### src/rtl/seq_dual_converter_cgrundey.sv
// Sequential 10-bit binary <-> 3-digit packed BCD converter.
// mode=0: binary-to-BCD (shift-and-add-3), mode=1: BCD-to-binary
// (shift-and-subtract-3). Each conversion takes 10 SHIFT cycles.
// Optional operand range checking is enabled by defining CONV_ERR_CHECK_EN.
module seq_dual_converter_cgrundey (
  input  logic        clk,
  input  logic        rst,
  input  logic        start,
  input  logic        mode,
  input  logic [11:0] din,
  output logic [11:0] dout,
  output logic        busy,
  output logic        done,
  output logic        err
);

  typedef enum logic [1:0] {IDLE, SHIFT, DONE} state_t;

  state_t      state, state_nx;
  logic [3:0]  cnt;
  logic        mode_r;
  logic [21:0] scratch, scratch_nx;
  logic        operand_ok;
`ifdef CONV_ERR_CHECK_EN
  logic        err_r;
`endif

  // Operand validity of the live inputs, evaluated when start is sampled
  always_comb begin
    operand_ok = 1'b1;
`ifdef CONV_ERR_CHECK_EN
    if (mode)
      operand_ok = (din[11:8] <= 4'd9) && (din[7:4] <= 4'd9) && (din[3:0] <= 4'd9);
    else
      operand_ok = (din[9:0] <= 10'd999);
`endif
  end

  // One algorithm iteration on the scratch register ({bcd[11:0], bin[9:0]})
  always_comb begin
    scratch_nx = scratch;
    if (!mode_r) begin
      for (int unsigned d = 0; d < 3; d++) begin
        if (scratch_nx[10 + 4*d +: 4] >= 4'd5)
          scratch_nx[10 + 4*d +: 4] = scratch_nx[10 + 4*d +: 4] + 4'd3;
      end
      scratch_nx = {scratch_nx[20:0], 1'b0};
    end else begin
      scratch_nx = {1'b0, scratch[21:1]};
      for (int unsigned d = 0; d < 3; d++) begin
        if (scratch_nx[10 + 4*d +: 4] >= 4'd8)
          scratch_nx[10 + 4*d +: 4] = scratch_nx[10 + 4*d +: 4] - 4'd3;
      end
    end
  end

  // Next-state logic
  always_comb begin
    state_nx = state;
    case (state)
      IDLE, DONE: begin
        if (start)
          state_nx = operand_ok ? SHIFT : DONE;
        else if (state == DONE)
          state_nx = IDLE;
      end
      SHIFT:   if (cnt == 4'd9) state_nx = DONE;
      default: state_nx = IDLE;
    endcase
  end

  // State, operand capture, iteration and result registers
  always_ff @(posedge clk) begin
    if (rst) begin
      state   <= IDLE;
      cnt     <= '0;
      mode_r  <= 1'b0;
      scratch <= '0;
      dout    <= '0;
`ifdef CONV_ERR_CHECK_EN
      err_r   <= 1'b0;
`endif
    end else begin
      state <= state_nx;
      case (state)
        IDLE, DONE: begin
          if (start) begin
            mode_r <= mode;
            cnt    <= '0;
            if (operand_ok) begin
              scratch <= mode ? {din, 10'b0} : {12'b0, din[9:0]};
`ifdef CONV_ERR_CHECK_EN
              err_r   <= 1'b0;
`endif
            end else begin
              dout  <= '0;
`ifdef CONV_ERR_CHECK_EN
              err_r <= 1'b1;
`endif
            end
          end
        end
        SHIFT: begin
          scratch <= scratch_nx;
          // Counter saturates at 9; the last iteration's result goes straight to dout
          if (cnt == 4'd9)
            dout <= mode_r ? {2'b00, scratch_nx[9:0]} : scratch_nx[21:10];
          else
            cnt <= cnt + 4'd1;
        end
        default: ;
      endcase
    end
  end

  // Status outputs decoded from the registered state
  always_comb begin
    busy = (state == SHIFT);
    done = (state == DONE);
`ifdef CONV_ERR_CHECK_EN
    err  = done & err_r;
`else
    err  = 1'b0;
`endif
  end

endmodule

### config.mk
export PLATFORM = ihp-sg13g2
export DESIGN_NAME = seq_dual_converter_cgrundey
export DESIGN_NICKNAME = d
export VERILOG_FILES = /design/src/rtl/seq_dual_converter_cgrundey.sv
export SDC_FILE = /design/constraint.sdc
export NUM_CORES = 1
export LEC_CHECK = 0
export BUFFER_PORTS_ARGS = -buffer_cell sg13g2_buf_2
export CAP_MARGIN = 20
export CORE_ASPECT_RATIO = 1.25
export CORE_MARGIN = 35
export CORE_UTILIZATION = 54
export DETAILED_ROUTE_END_ITERATION = 10
export PLACE_DENSITY_LB_ADDON = 0.25
export SLEW_MARGIN = 10
export SYNTH_ARGS = -nofsm -noshare
export SYNTH_HDL_FRONTEND = slang
export SYNTH_SLANG_ARGS = --single-unit
### constraint.sdc
create_clock -name clk -period 0.8 [get_ports clk]
set_input_delay 0.16 -clock clk [delete_from_list [all_inputs] [get_ports clk]]
set_output_delay 0.16 -clock clk [all_outputs]
set_load 0.01 [all_outputs]
# Word-level counts from Yosys, hierarchy flattened
# Index checks and enable logic that the tools add are counted.
# totals
reg_bits	41
in_bits	16
output_inout_bits	15
word_cells	48
# classes
n_addsub	6
n_lt_le_gt_ge	5
n_eq_ne	7
n_mux	17
n_reduce_logical	8
# op_table
op	count
2-to-1 mux 22 bit	3
case mux 22 bit (2 select lines)	1
2-to-1 mux 4 bit	6
greater-or-equal comparator 4 x 3 -> 1 bit, second input constant	3
2-to-1 mux 12 bit	1
adder 4 x 2 -> 4 bit, second input constant	2
greater-or-equal comparator 4 bit, second input constant	2
case mux 4 bit (2 select lines)	1
AND reduction 2 bit	4
subtractor 4 x 2 -> 4 bit, second input constant	2
2-to-1 mux 2 bit	3
adder 4 x 1 -> 4 bit, second input constant	1
== test 4 bit, second input constant	1
!= test 2 bit, second input constant	2
case mux 2 bit (2 select lines)	1
adder 3 x 2 -> 3 bit, second input constant	1
2-to-1 mux 3 bit	1
!= test 3 bit, second input constant	1
AND reduction 3 bit	1
== test 2 x 1 -> 1 bit, second input constant	1
== test 2 bit, second input constant	1
logical NOT 2 bit	1
!= test 2 x 1 -> 1 bit, second input constant	1
nonzero test 2 bit	1
OR reduction 2 bit	1

# Depth between registers and ports, before layout
# Gate-level depths: netlist of run 1.
# logic_depth
depth_word	4
mapped_depth	7
ltp_nobuf	5

# Least setup slack after synthesis of run 1
# Ideal clock, no wire load.
# synth_path
path_kind	reg-to-reg
start	register state[0]
end	register dout[6]
setup_time_ns	0.126
arrival_time_ns	0.769
t_required_ns	0.674
setup_slack_ns	-0.095
path_stages_with_launch	7
n_path_buf	2
period_less_slack_ns	0.895
path_cell_list	dfrbpq_1 > nand2b_2 > buf_4 > buf_8 > nor4_1 > o21ai_1 > a21oi_1
# synth_via
elab_chain_cells	2
# synth_lines
item	line_no	rtl
start: declaration	19	state_t state, state_nx;
start signal: assignment	84	state <= state_nx;
== test 2 x 1 -> 1 bit	85	case (state)
AND reduction 2 bit (no source line)	-	
end signal: assignment	107	dout <= mode_r ? {2'b00, scratch_nx[9:0]} : scratch_nx[21:10];
end: declaration	11	output logic [11:0] dout,
# Every way passes these cells.
# A chain may end at the register's enable or synchronous reset.

# Worst setup path in the final report of run 1
# layout_path
start	register state[1]
end	register dout[1]
# Same word-level chain as after synthesis.

==> metrics list, run 1 <==
- Run status: finished with violations
* Violated checks: setup timing
- Syn-to-layout area delta: 39.41%
- The startpoint identified for the worst hold timing path is din[11].
- Portion of synthesized cell area occupied by the leading cell type: 40.14%
* Internal: roughly 3.8 mW
- Walking the worst path, the cells encountered are nand2b_2 > buf_8 > nor3_2 > buf_8 > nand3_1 > o21ai_1.
* Fraction of layout cells with a size suffix above 1: approximately a quarter
* Cell types with the largest area share after synthesis: sg13g2_dfrbpq_1 (40%), sg13g2_a21oi_1 (8.0%), sg13g2_o21ai_1 (7.3%), sg13g2_nand2_1 (4.8%), sg13g2_nand3_1 (4.0%)
- Final setup skew: 0.01097 ns
- PnR Total Power: 4.878 mW
* Final min period: 1.074 ns
- Slew of the pin with the lowest slew margin: about 0.20 ns
- Post-synth top area cell: sg13g2_dfrbpq_1
- Data on the critical path is required at its endpoint by slightly below 0.9 ns.
- Crit end category: flip-flop
- Number of max-slew violations in the final report: 0
- After clock tree synthesis, the clock-pin slew on the worst setup and hold paths is 0.05 ns.
- Global routing finished with a remaining overflow of 0.
- Classification of the worst setup path: reg -> reg
* Synthesized area divided by synthesized cell count: 13.94 sq um
* Sinks on the clock net: 41
- The startpoint identified for the worst register-to-register timing path is state[1].
* Worst min-delay path class: in -> reg
- Number of failing setup endpoints in the final timing report: 42
- GRT Resource Usage Total: 6.304%
- Post-synthesis sequential area ratio: between 40% and 50%
- Measured in cells, the most critical reg-to-reg path has a length of 6.
- Number of port buffers: 29
- The die is around 160 um wide.
* Kind of cell with the highest combined delay on the critical path: simple AND/OR/NAND/NOR gates
* Die span in y: 177.6 um
* Worst reg2reg setup slack: -0.27 ns
- Number of antenna violations at the first check in global routing: 0
- Remaining antenna violation count: 0
* Total die area: 27730 sq um
- Final standard cell area without fillers: 6976 sq um
* Leak pwr: 167.9 nW
* Worst max-slew margin expressed relative to the limit: between 90% and 100%
- Total of max-cap violations: 0
- First-pass GRT wire length: between 15 and 20 mm
- Max Clock Freq: 930.8 MHz
* Initial drt markers: 308
* Power per cell area: 699.3 nW/um^2
* Slowest cell on crit path: sg13g2_dfrbpq_1
- Detailed-route wire length: 13.73 mm
- Counting every instance in the synthesized netlist gives 359.
- Share of the clock period used by the worst path: 134.3%
- Detail-routed via count per cell: 6.228
* Final weighted congestion of routability-driven global placement: 0.5032
- The most used flip-flop cell after synthesis is sg13g2_dfrbpq_1.
* Std-Cell Core Area: between 8000 and 9000 sq um
* Seq cells post-synth: 41
* Count of unresolved DRC violations after routing: 0
* TAP cells: 0
- CTS placed an instance of sg13g2_buf_4 at the clock tree root.
- In this run the critical register-to-register path is captured at dout[1].
- Critical path data arrival time: approximately 1.2 ns
- Cell Area, Synth: 5004 sq um
- Count of pins on the block boundary: 31
- Maximum number of pins on one net before global-route repair: 9
- For this configuration, the core starts out at a cell density of 57.07%.
* Reported net switching power: 1.090 mW
- Standard-cell rows: 27
* Pins over their fanout limit: 0
- STA classifies the critical path startpoint as a flip-flop.
- Across all layers, the routed design uses 3307 vias.
- In this run the cell area measured after placement is about 6200 sq um.
* Number of global-route vias before repair: 2917
* NumNets Final: 542
* Maximum net fanout on the critical path: 8
- Routed length per instance: 25.86 um
* Setup repair after global routing missed its margin: true
- Critical path buffer and inverter count: 2
- Of the total power, the share spent switching nets is 22.35%.
- Pre-Repair DR Iteration Count: 4
- Slowest Stage Delay on Critical Path: 0.18 ns
- The most numerous cell type found on the critical path is sg13g2_buf_8.
* Maximum count of clock buffers along a single path: 2
- Most frequent cell after synthesis: sg13g2_a21oi_1
* Cells on Worst Hold Path: 3
* Final number of hold-violating endpoints: 0
- Clk pwr share: 20.1%
- Post-detailed-placement half-perimeter wirelength: 9.568 mm
- Clock tree synthesis inserted a total of 9 buffers.
* Combinational power share: 19.5%
* Post-layout worst setup margin: -0.2743 ns
- For this run, the number of Yosys warnings is 1.
- TritonCTS built the clock tree.
- IR drop worst, VDD: 10600 uV
- 0 antenna diodes ended up in the layout.
* Portion of total power attributed to sequential cells: around 60%
- Endpoint of the worst hold path: scratch[21]
- Worst-skew pair later-pin latency: 0.24 ns
- CTS Hold Buffers Added: 0
- Most numerous cell types in the synthesized netlist: sg13g2_a21oi_1 (44), sg13g2_dfrbpq_1 (41), sg13g2_o21ai_1 (40), sg13g2_nand2_1 (33), sg13g2_nor2_1 (27)
- CTS H-tree depth: 3
- The synthesized netlist contains 35 unique library cells.
kinds of logic after synthesis:
family | after synthesis | synth area share [%]
and+or+nand+nor | 154 | 27.45
AOI/OAI and AO/OA | 101 | 19.58
buffers and inverters | 46 | 7.542
DFF | 41 | 40.14
muxes | 9 | 3.263
xor gates and xnor gates | 6 | 1.740
other | 2 | 0.2901
registers in the layout (all words and copies together), names as in the netlist:
register	count
dout	12
cnt	4
scratch	22
mode_r	1
state	2
layer usage:
layer | GRT usage, % | routed length, um | vias up
Metal3 | 8.859 | 5504 | 242
Metal1 | - | - | 1563
Metal4 | 0.08012 | 1494 | 0
Metal2 | 17.16 | 6734 | 1502
Metal5 | 0 | 0 | -
layout by cell type (no fill, tap or decap), drive strengths merged, types with 6 or more instances in the layout:
master / synthesis / routed
nor2b: 15 / 15
nand2b: 18 / 18
mux2: 9 / 9
nand3: 22 / 22
and2: 7 / 7
o21ai: 40 / 40
buf: 27 / 152
a22oi: 6 / 6
nor3: 13 / 13
tiehi: 1 / 41
a221oi: 7 / 7
nand2: 35 / 35
inv: 19 / 26
nor2: 28 / 28
xnor2: 6 / 6
a21oi: 44 / 44
dfrbpq: 41 / 41
power by group through the flow:
| stage | sequential [mW] | clock (mW) | combinational (mW) |
|---|---|---|---|
| after floorplan | 2.95 | 0 | 0.471 |
| after global placement | 2.97 | 0 | 0.694 |
| after detailed placement | 2.97 | 0 | 0.710 |
| after CTS | 2.94 | 0.984 | 0.848 |
| after global routing | 2.95 | 1.08 | 1.01 |
| final | 2.95 | 0.982 | 0.949 |
worst max path at each step:
stage,startpoint,depth (start not counted),endpoint
2_1_floorplan,state[1],5,cnt[3]
3_3_place_gp,state[1],5,dout[2]
3_5_place_dp,state[1],5,scratch[9]
4_1_cts,state[1],6,dout[2]
5_1_grt,state[1],8,scratch[0]
6_report,state[1],6,dout[1]
area by class of cell:
class	count	area, sq um
multi-input cells	270	2743
inverters	19	110.7
clock inverters	7	38.10
flip-flops and latches	41	2019
fillers	354	1793
repair buffers	143	1629
clock buffers	9	130.6
tie cells	42	304.8
worst reg2reg max path, stage by stage (launching register included):
cell and delay (ns):
sg13g2_dfrbpq_1 0.18, sg13g2_nand2b_2 0.15, sg13g2_buf_8 0.11, sg13g2_nor3_2 0.11, sg13g2_buf_8 0.12, sg13g2_nand3_1 0.09
sg13g2_o21ai_1 0.14
through the flow:
stage	setup WS (ns)	instances	setup TNS, ns	hold WS, ns	utilization, %
CTS	-0.1769	522	-5.313	0.1260	77.30
floorplan	-0.05758	399	-0.6087	0.2781	-
global route	-0.3274	531	-10.24	0.1333	79.56
finish	-0.2743	531	-7.586	0.1420	79.56
global placement	-0.1437	494	-3.010	0.2757	70.58
detailed placement	-0.1940	494	-4.820	0.2793	70.58
repair_timing:
item                                    4_1_cts  5_1_grt
endpoints found under the setup margin       42       42
pin swaps                                    44       20
resized for setup                            56       21
setup buffers                                14       10
Power figures use the tool's default switching activity.
==> run 2, diff against run 1 <==
Settings changed: CORE_UTILIZATION 54 to 45.
Clock period 0.8 ns to 1.2 ns, I/O delays scaled along.
==> run 2 against run 1 <==
The run now ends clean. Fmax fell by 3.4%. Clock-buffer cell count did not move. Flip-flop and latch count stayed put. Combinational power decreased by 59%. Final area is 17% lower. Sequential share of layout area is 5.9 points higher. Non-clock buffer count fell by 74. Critical path depth unchanged. Critical path type unchanged.
==> metrics list, run 2 (synthesized netlist as in run 1, its figures left out) <==
* Slowest Stage Delay on Critical Path: 0.19 ns (was 0.18 ns)
* Crit end category: flip-flop (unchanged)
- The clock input transition at the sequential cells of the worst setup and hold paths is 0.05 ns (about the same).
* Count of pins on the block boundary: 31 (unchanged)
- Slew of the pin with the lowest slew margin: 0.2529 ns (was 0.1964 ns)
- Run status: complete, no violations (was finished with violations).
* Critical path data arrival time: 1.21 ns (was 1.16 ns)
* Setup repair after global routing missed its margin: false (was true)
- Total negative slack: 0 ns (was -7.586 ns)
- # fillers: 639 (was 354)
- The area used by multi-input combinational logic was 2604 sq um (was 2743 sq um).
- Total die area: 30880 sq um (was 27730 sq um)
- Post-layout worst setup margin: 0.08810 ns (was -0.2743 ns)
- The global-route wire length before repair is 17.48 mm (was 19.87 mm).
- Number of diodes added for antenna fixing: 0 (unchanged)
* CTS Buf Count: 9 (unchanged)
* Cell count of the worst reg-to-reg path: 6 (unchanged)
* Number of global-route vias before repair: 2657 (was 2917)
- Final number of hold-violating endpoints: 0 (unchanged)
- Number of failing setup endpoints in the final timing report: 0 (was 42)
- The final critical-path required period is 1.112 ns (was 1.074 ns).
* Maximum count of clock buffers along a single path: 2 (unchanged)
- Most frequent cells in the layout: sg13g2_a21oi_1 (44), sg13g2_dfrbpq_1 (41), sg13g2_tiehi (41), sg13g2_o21ai_1 (40), sg13g2_buf_2 (35) (was sg13g2_buf_1 (58), sg13g2_buf_2 (52), sg13g2_tiehi (41), sg13g2_o21ai_1 (40), sg13g2_a21oi_1 (38))
- The most common library cell in the layout ignoring fill and taps is sg13g2_a21oi_1 (was sg13g2_buf_1).
- Worst min-delay path class: in -> reg (unchanged)
- GRT Resource Usage Total: 4.959% (was 6.304%)
- The post-placement cell area came to 5585 sq um (was 6189 sq um).
* Max Clock Freq: 899.4 MHz (was 930.8 MHz)
- Detailed-routed wire length on Metal3: 4.967 mm (was 5.504 mm)
- The power per cell area was 518.8 nW/um^2 (was 699.3 nW/um^2).
- Sinks on the clock net: 41 (unchanged)
* Std-Cell Core Area: 10670 sq um (was 8769 sq um)
- NumNets Final: 468 (was 542)
* CTS Hold Buffers Added: 0 (unchanged)
* Die span in y: 187.9 um (was 177.6 um)
- Total of max-cap violations: 0 (unchanged)
- The critical path launch point is state[1] (unchanged).
- The pin count of the biggest net entering global routing was 9 (unchanged).
* Post-detailed-placement half-perimeter wirelength: 9.052 mm (was 9.568 mm)
* Initial drt markers: 126 (was 308)
* Classification of the worst setup path: reg -> reg (unchanged)
- Count of unresolved DRC violations after routing: 0 (unchanged)
- Capturing instance or port of the critical path: scratch[16] (was dout[1])
- Fraction of layout cells with a size suffix above 1: 12.04% (was 25.99%)
- Number of port buffers: 29 (unchanged)
- The final non-filler cell area is 5759 sq um (was 6976 sq um).
* Leftover overflow at the end of global routing: 0 (unchanged)
- The total number of tap cells is 0 (unchanged).
- The required time of the critical path came to 1.29 ns (was 0.89 ns).
* Detailed-route wire length: 11.25 mm (was 13.73 mm)
- Routed length per instance: 24.62 um (was 25.86 um)
- Startpoint of the worst-slack reg-to-reg timing path: state[1] (unchanged)
- Flip-flop count of the largest register after layout: 22 (unchanged)
- IR drop worst, VDD: 12980 uV (was 10600 uV)
- Share of the clock period used by the worst path: 92.66% (was 134.3%)
* Remaining antenna violation count: 0 (unchanged)
- Final weighted congestion of routability-driven global placement: 0.5067 (was 0.5032)
- Top register by number of flip-flops: scratch (unchanged)
- Initial core utilization: 46.90% (was 57.07%)
- The via density per instance came to 5.847 (was 6.228).
* Worst hold slack after final layout: 0.1876 ns (was 0.1420 ns)
- Root Driver: sg13g2_buf_4 (unchanged)
* Number of antenna violations at the first check in global routing: 0 (unchanged)
- Worst reg2reg setup slack: 0.09 ns (was -0.27 ns)
- Standard-cell rows: 30 (was 27)
* Worst reg2reg path endpoint: scratch[16] (was dout[1])
- The clock latency at the later pin of the worst-skew pair is 0.23 ns (was 0.24 ns).
* Worst Setup Start Kind: flip-flop (unchanged)
* Number of max-slew violations in the final report: 0 (unchanged)
- TritonCTS clock tree: built (unchanged)
- The Metal2 wire length came to 5.961 mm (was 6.734 mm).
- Pins over their fanout limit: 0 (unchanged)
- Largest registers: scratch: 22 flops, dout: 12 flops, cnt: 4 flops (unchanged).
- Floorplan die width: 164.3 um (was 156.1 um)
* Worst max-slew margin expressed relative to the limit: 89.91% (was 92.17%)
- Maximum net fanout on the critical path: 8 (unchanged)
- The slowest cell on the critical path was sg13g2_dfrbpq_1 (unchanged).
- Place WS: 0.1224 ns (was -0.1940 ns)
- The register area is 2009 sq um (was 2019 sq um).
- Syn-to-layout area delta: 15.08% (was 39.41%)
- CP cell instances: nand2b_2 > buf_1 > buf_2 > nand3_1 > and4_1 > a221oi_1 (was nand2b_2 > buf_8 > nor3_2 > buf_8 > nand3_1 > o21ai_1).
- Total vias in the final route: 2672 (was 3307)
* Final setup skew: 0.005952 ns (was 0.01097 ns)
- Metal4 layer wire length in the routed design: 306 um (was 1.494 mm)
- CTS H-tree depth: 3 (unchanged)
* Leak pwr: 322.9 nW (was 167.9 nW)
* Pre-Repair DR Iteration Count: 4 (unchanged)
## run 2: changes by cell type in the layout (fill, tap and decap cells not counted), moves of 6 or more
| cell | delta |
|---|---|
| sg13g2_buf_4 | -7 |
| sg13g2_nor2_2 | -6 |
| sg13g2_nor3_1 | +6 |
| sg13g2_dfrbpq_1 | +6 |
| sg13g2_nor2_1 | +6 |
| sg13g2_nor3_2 | -6 |
| sg13g2_dfrbpq_2 | -6 |
| sg13g2_buf_1 | -24 |
| sg13g2_buf_2 | -17 |
| sg13g2_a21oi_1 | +6 |
| sg13g2_buf_8 | -25 |
| sg13g2_a21oi_2 | -6 |
## run 2: how the worst min path moves through the flow
stage | from | end | cells past startpoint
6_report | rst | scratch[0] | 2
5_1_grt | rst | scratch[0] | 2
4_1_cts | rst | scratch[0] | 2
3_5_place_dp | dout[8] | dout[8] | 2
3_3_place_gp | dout[8] | dout[8] | 2
2_1_floorplan | scratch[0] | scratch[0] | 2
## run 2: what timing repair did
action	in CTS	in global routing
endpoints found under the hold margin	0	0
gates resized for setup	0	2
setup endpoints to repair	0	1
setup buffers	0	0
## run 2: area by class of cell
cell class	instances	share of cell area (%)
multi-input combinational	270	45.21
tie	42	5.293
timing repair buffer	69	9.798
sequential	41	34.88
clock buffer	9	2.268
inverter	19	1.890
clock inverter	7	0.6616
## run 2: stage by stage
step           std cells  utilization (%)  total power, mW
2_1_floorplan        399                -            2.261
3_3_place_gp         441            52.35            2.364
3_5_place_dp         441            52.35            2.370
4_1_cts              457            53.93            2.998
5_1_grt              457            53.98            3.110
6_report             457            53.98            2.988
## run 2: metal layers
metal	track usage, %	share of wire, %
Metal2	12.43	53
Metal4	0	2.7
Metal5	0	0.13
Metal3	7.814	44
## run 2: worst max-delay path, delay by kind of cell, from the launching register on
| kind | cells | cell delay (ns) |
|---|---|---|
| simple gates | 3 | 0.34 |
| compound gates | 1 | 0.13 |
| buf+inv | 2 | 0.31 |
| flops | 1 | 0.19 |
## run 2: where the power goes
group          switching, mW  internal [mW]
Sequential            0.0521           1.92
Combinational          0.235          0.151
Clock                  0.340          0.293
==> run 3, diff against run 2 <==
Settings changed: PLACE_DENSITY_LB_ADDON 0.25 to default, RECOVER_POWER from default to 50.
==> run 3 against run 2 <==
Highest routed layer is now Metal4. Largest cell class unchanged. Global-route usage is 0.070 points higher. Core utilization rose by 0.58 points. Non-clock buffer count grew 3. Critical endpoint is now scratch[12].
==> metrics list, run 3 (synthesized netlist as in run 1, its figures left out) <==
* Number of failing setup endpoints in the final timing report: 0 (unchanged)
- Remaining antenna violation count: 0 (unchanged)
- The launch instance of the worst register-to-register path is state[1] (unchanged).
* Std-Cell Core Area: 10670 sq um (unchanged)
- Total of max-cap violations: 0 (unchanged)
* Total negative slack: 0 ns (unchanged)
- The slew at the pin with the worst max-slew slack was 0.2892 ns (was 0.2529 ns).
- Most frequent cells in the layout: sg13g2_buf_1 (47), sg13g2_a21oi_1 (44), sg13g2_tiehi (41), sg13g2_o21ai_1 (40), sg13g2_dfrbpq_1 (40) (was sg13g2_a21oi_1 (44), sg13g2_dfrbpq_1 (41), sg13g2_tiehi (41), sg13g2_o21ai_1 (40), sg13g2_buf_2 (35))
* Fraction of power spent switching nets: 21.21% (was 20.99%)
- Largest registers: scratch: 22 flops, dout: 12 flops, cnt: 4 flops (unchanged)
* Initial drt markers: 143 (was 126)
* Place WS: 0.07515 ns (was 0.1224 ns)
- Classification of the worst setup path: reg -> reg (unchanged)
- Worst reg2reg path endpoint: scratch[12] (was scratch[16])
- The clock input transition at the sequential cells of the worst setup and hold paths was 0.05 ns (about the same).
* Floorplan die width: 164.3 um (unchanged)
* Pre-Repair DR Iteration Count: 4 (unchanged)
- The global-route wire length before repair came to 17.67 mm (was 17.48 mm).
- Count of unresolved DRC violations after routing: 0 (unchanged)
- The synthesis-to-layout area growth came to 16.32% (was 15.08%).
- The flip-flop count of the largest register, all copies and words added came to 22 (unchanged).
- Pins over their fanout limit: 0 (unchanged)
* Sequential cell area: 2010 sq um (was 2009 sq um)
- Root Driver: sg13g2_buf_4 (unchanged)
- The power share of the sequential group is 65.3% (was 65.9%).
* Power per cell area: 517.5 nW/um^2 (was 518.8 nW/um^2)
- The CTS buffer count came to 9 (unchanged).
- Worst Setup Start Kind: flip-flop (unchanged)
- Fraction of layout cells with a size suffix above 1: 9.783% (was 12.04%)
- Worst EP required: 1.29 ns (about the same)
- Standard-cell rows: 30 (unchanged)
- The number of buffers on the longest clock path came to 2 (unchanged).
* Top register by number of flip-flops: scratch (unchanged)
- The power after layout is 3.012 mW (was 2.988 mW).
* Number of diodes added for antenna fixing: 0 (unchanged)
* Detailed-route wire length: 11.40 mm (was 11.25 mm)
- The final HPWL from detailed placement is 9.189 mm (was 9.052 mm).
- # fillers: 654 (was 639)
- Final weighted congestion of routability-driven global placement: 0.4907 (was 0.5067)
* CTS Hold Buffers Added: 0 (unchanged)
* Maximum number of pins on one net before global-route repair: 9 (unchanged)
- Detailed-routed wire length on Metal3: 5.077 mm (was 4.967 mm)
- Routed length per instance: 24.78 um (was 24.62 um)
- The minimum setup slack in the final design was 0.08514 ns (was 0.08810 ns).
- TAP cells: 0 (unchanged)
- Setup repair after global routing missed its margin: false (unchanged).
- Sinks on the clock net: 41 (unchanged)
- Worst min-delay path class: in -> reg (unchanged)
* Clk pwr share: 21.4% (was 21.2%)
- TritonCTS clock tree: built (unchanged)
* Leak pwr: 317.7 nW (was 322.9 nW)
* Worst reg2reg setup slack: 0.09 ns (about the same)
* Final number of hold-violating endpoints: 0 (unchanged)
- Reported net switching power: 0.6387 mW (was 0.6272 mW)
- Number of port buffers: 29 (unchanged)
- The wire length on Metal4 was 331 um (was 306 um).
- The final max-slew violation count is 0 (unchanged).
- The number of global-route vias before repair was 2693 (was 2657).
- GRT Resource Usage Total: 5.029% (was 4.959%)
* Run status: complete, no violations (unchanged)
* Total vias in the final route: 2713 (was 2672)
- The arrival time of the worst setup path is 1.21 ns (about the same).
* Cell count of the worst reg-to-reg path: 7 (was 6)
- CTS H-tree depth: 3 (unchanged)
- Detail-routed via count per cell: 5.898 (was 5.847)
- Final min period: 1.115 ns (was 1.112 ns)
- Crit end category: flip-flop (unchanged)
- The final layout net count came to 471 (was 468).
* Combinational power share: 13.3% (was 12.9%)
* Final setup skew: 0.009022 ns (was 0.005952 ns)
- The floorplan die area came to 30880 sq um (unchanged).
- The internal power summed over all cells was 2.373 mW (was 2.360 mW).
- Capturing instance or port of the critical path: scratch[12] (was scratch[16])
- The peak supply drop came to 5732 uV (was 12980 uV).
- The relative slew slack was 88.46% (was 89.91%).
- The final cycle utilization of the critical path was 92.90% (was 92.66%).
* Hold path start: rst (unchanged)
- The initial standard-cell utilization of the core came to 46.90% (unchanged).
- The I/O pin count is 31 (unchanged).
* Max Clock Freq: 897.0 MHz (was 899.4 MHz)
- The die height came to 187.9 um (unchanged).
* Metal2 routed wirelength after detailed routing: 5.991 mm (was 5.961 mm)
- The area used by multi-input combinational logic is 2600 sq um (was 2604 sq um).
- The global-route congestion overflow total came to 0 (unchanged).
- Worst setup path start: state[1] (unchanged)
- The most common library cell in the layout ignoring fill and taps is sg13g2_buf_1 (was sg13g2_a21oi_1).
- The maximum fanout encountered on the critical timing path was 7 (was 8).
* Number of antenna violations at the first check in global routing: 0 (unchanged)
- The clock latency at the later pin of the worst-skew pair is 0.23 ns (about the same).
==> run 3: changes by cell type in the layout (fill, tap and decap cells not counted), sizes merged <==
cell | previous run | this run
buf | 78 | 81
==> run 3: worst min path at each step <==
stage | slack (ns) | cells after the start | endpoint
after global routing | 0.18 | 2 | dout[0]
after floorplan | 0.27 | 2 | scratch[0]
after detailed placement | 0.28 | 2 | dout[10]
after global placement | 0.28 | 2 | dout[3]
final | 0.19 | 2 | scratch[1]
after CTS | 0.19 | 2 | scratch[1]
==> run 3: per-stage QoR <==
step	hold WS, ns	cell area, sq um	instances	util, %
2_1_floorplan	0.2735	5294	399	-
3_3_place_gp	0.2795	5668	443	53.13
3_5_place_dp	0.2815	5668	443	53.13
4_1_cts	0.1854	5844	460	54.78
5_1_grt	0.1777	5821	460	54.56
6_report	0.1926	5821	460	54.56
==> run 3: layer usage <==
| metal | global-route usage, % | part of all wire (%) |
|---|---|---|
| Metal5 | 0 | 0 |
| Metal4 | 0.08445 | 2.9 |
| Metal2 | 12.24 | 53 |
| Metal3 | 8.146 | 45 |
==> run 3: worst max-delay path, stage by stage (launching register included) <==
cell and delay [ns]:
sg13g2_dfrbpq_1 0.18, sg13g2_nand2b_2 0.09, sg13g2_buf_1 0.12, sg13g2_buf_8 0.11, sg13g2_buf_2 0.11, sg13g2_nand3_1 0.11, sg13g2_and4_1 0.11, sg13g2_a221oi_1 0.14
==> run 3: timing repair <==
item / 4_1_cts / 5_1_grt
resized for setup: 0 / 2
endpoints found under the setup margin: 1 / 10
setup buffers: 1 / 0
pin swaps: 0 / 1
cloned: 0 / 0
==> run 3: layout make-up <==
type	count	share of cell area, %
sequential	41	34.54
inverter	19	1.808
tie	42	5.237
clock buffer	9	2.244
multi-input combinational	270	44.67
clock inverter	7	0.6546
timing repair buffer	72	10.85
==> run 3: power by group through the flow <==
stage               combinational (mW)  sequential, mW  clock (mW)
detailed placement               0.393            1.99           0
global route                     0.442            1.97       0.721
finish                           0.401            1.97       0.643
floorplan                        0.299            1.96           0
CTS                              0.397            1.97       0.660
global placement                 0.389            1.99           0
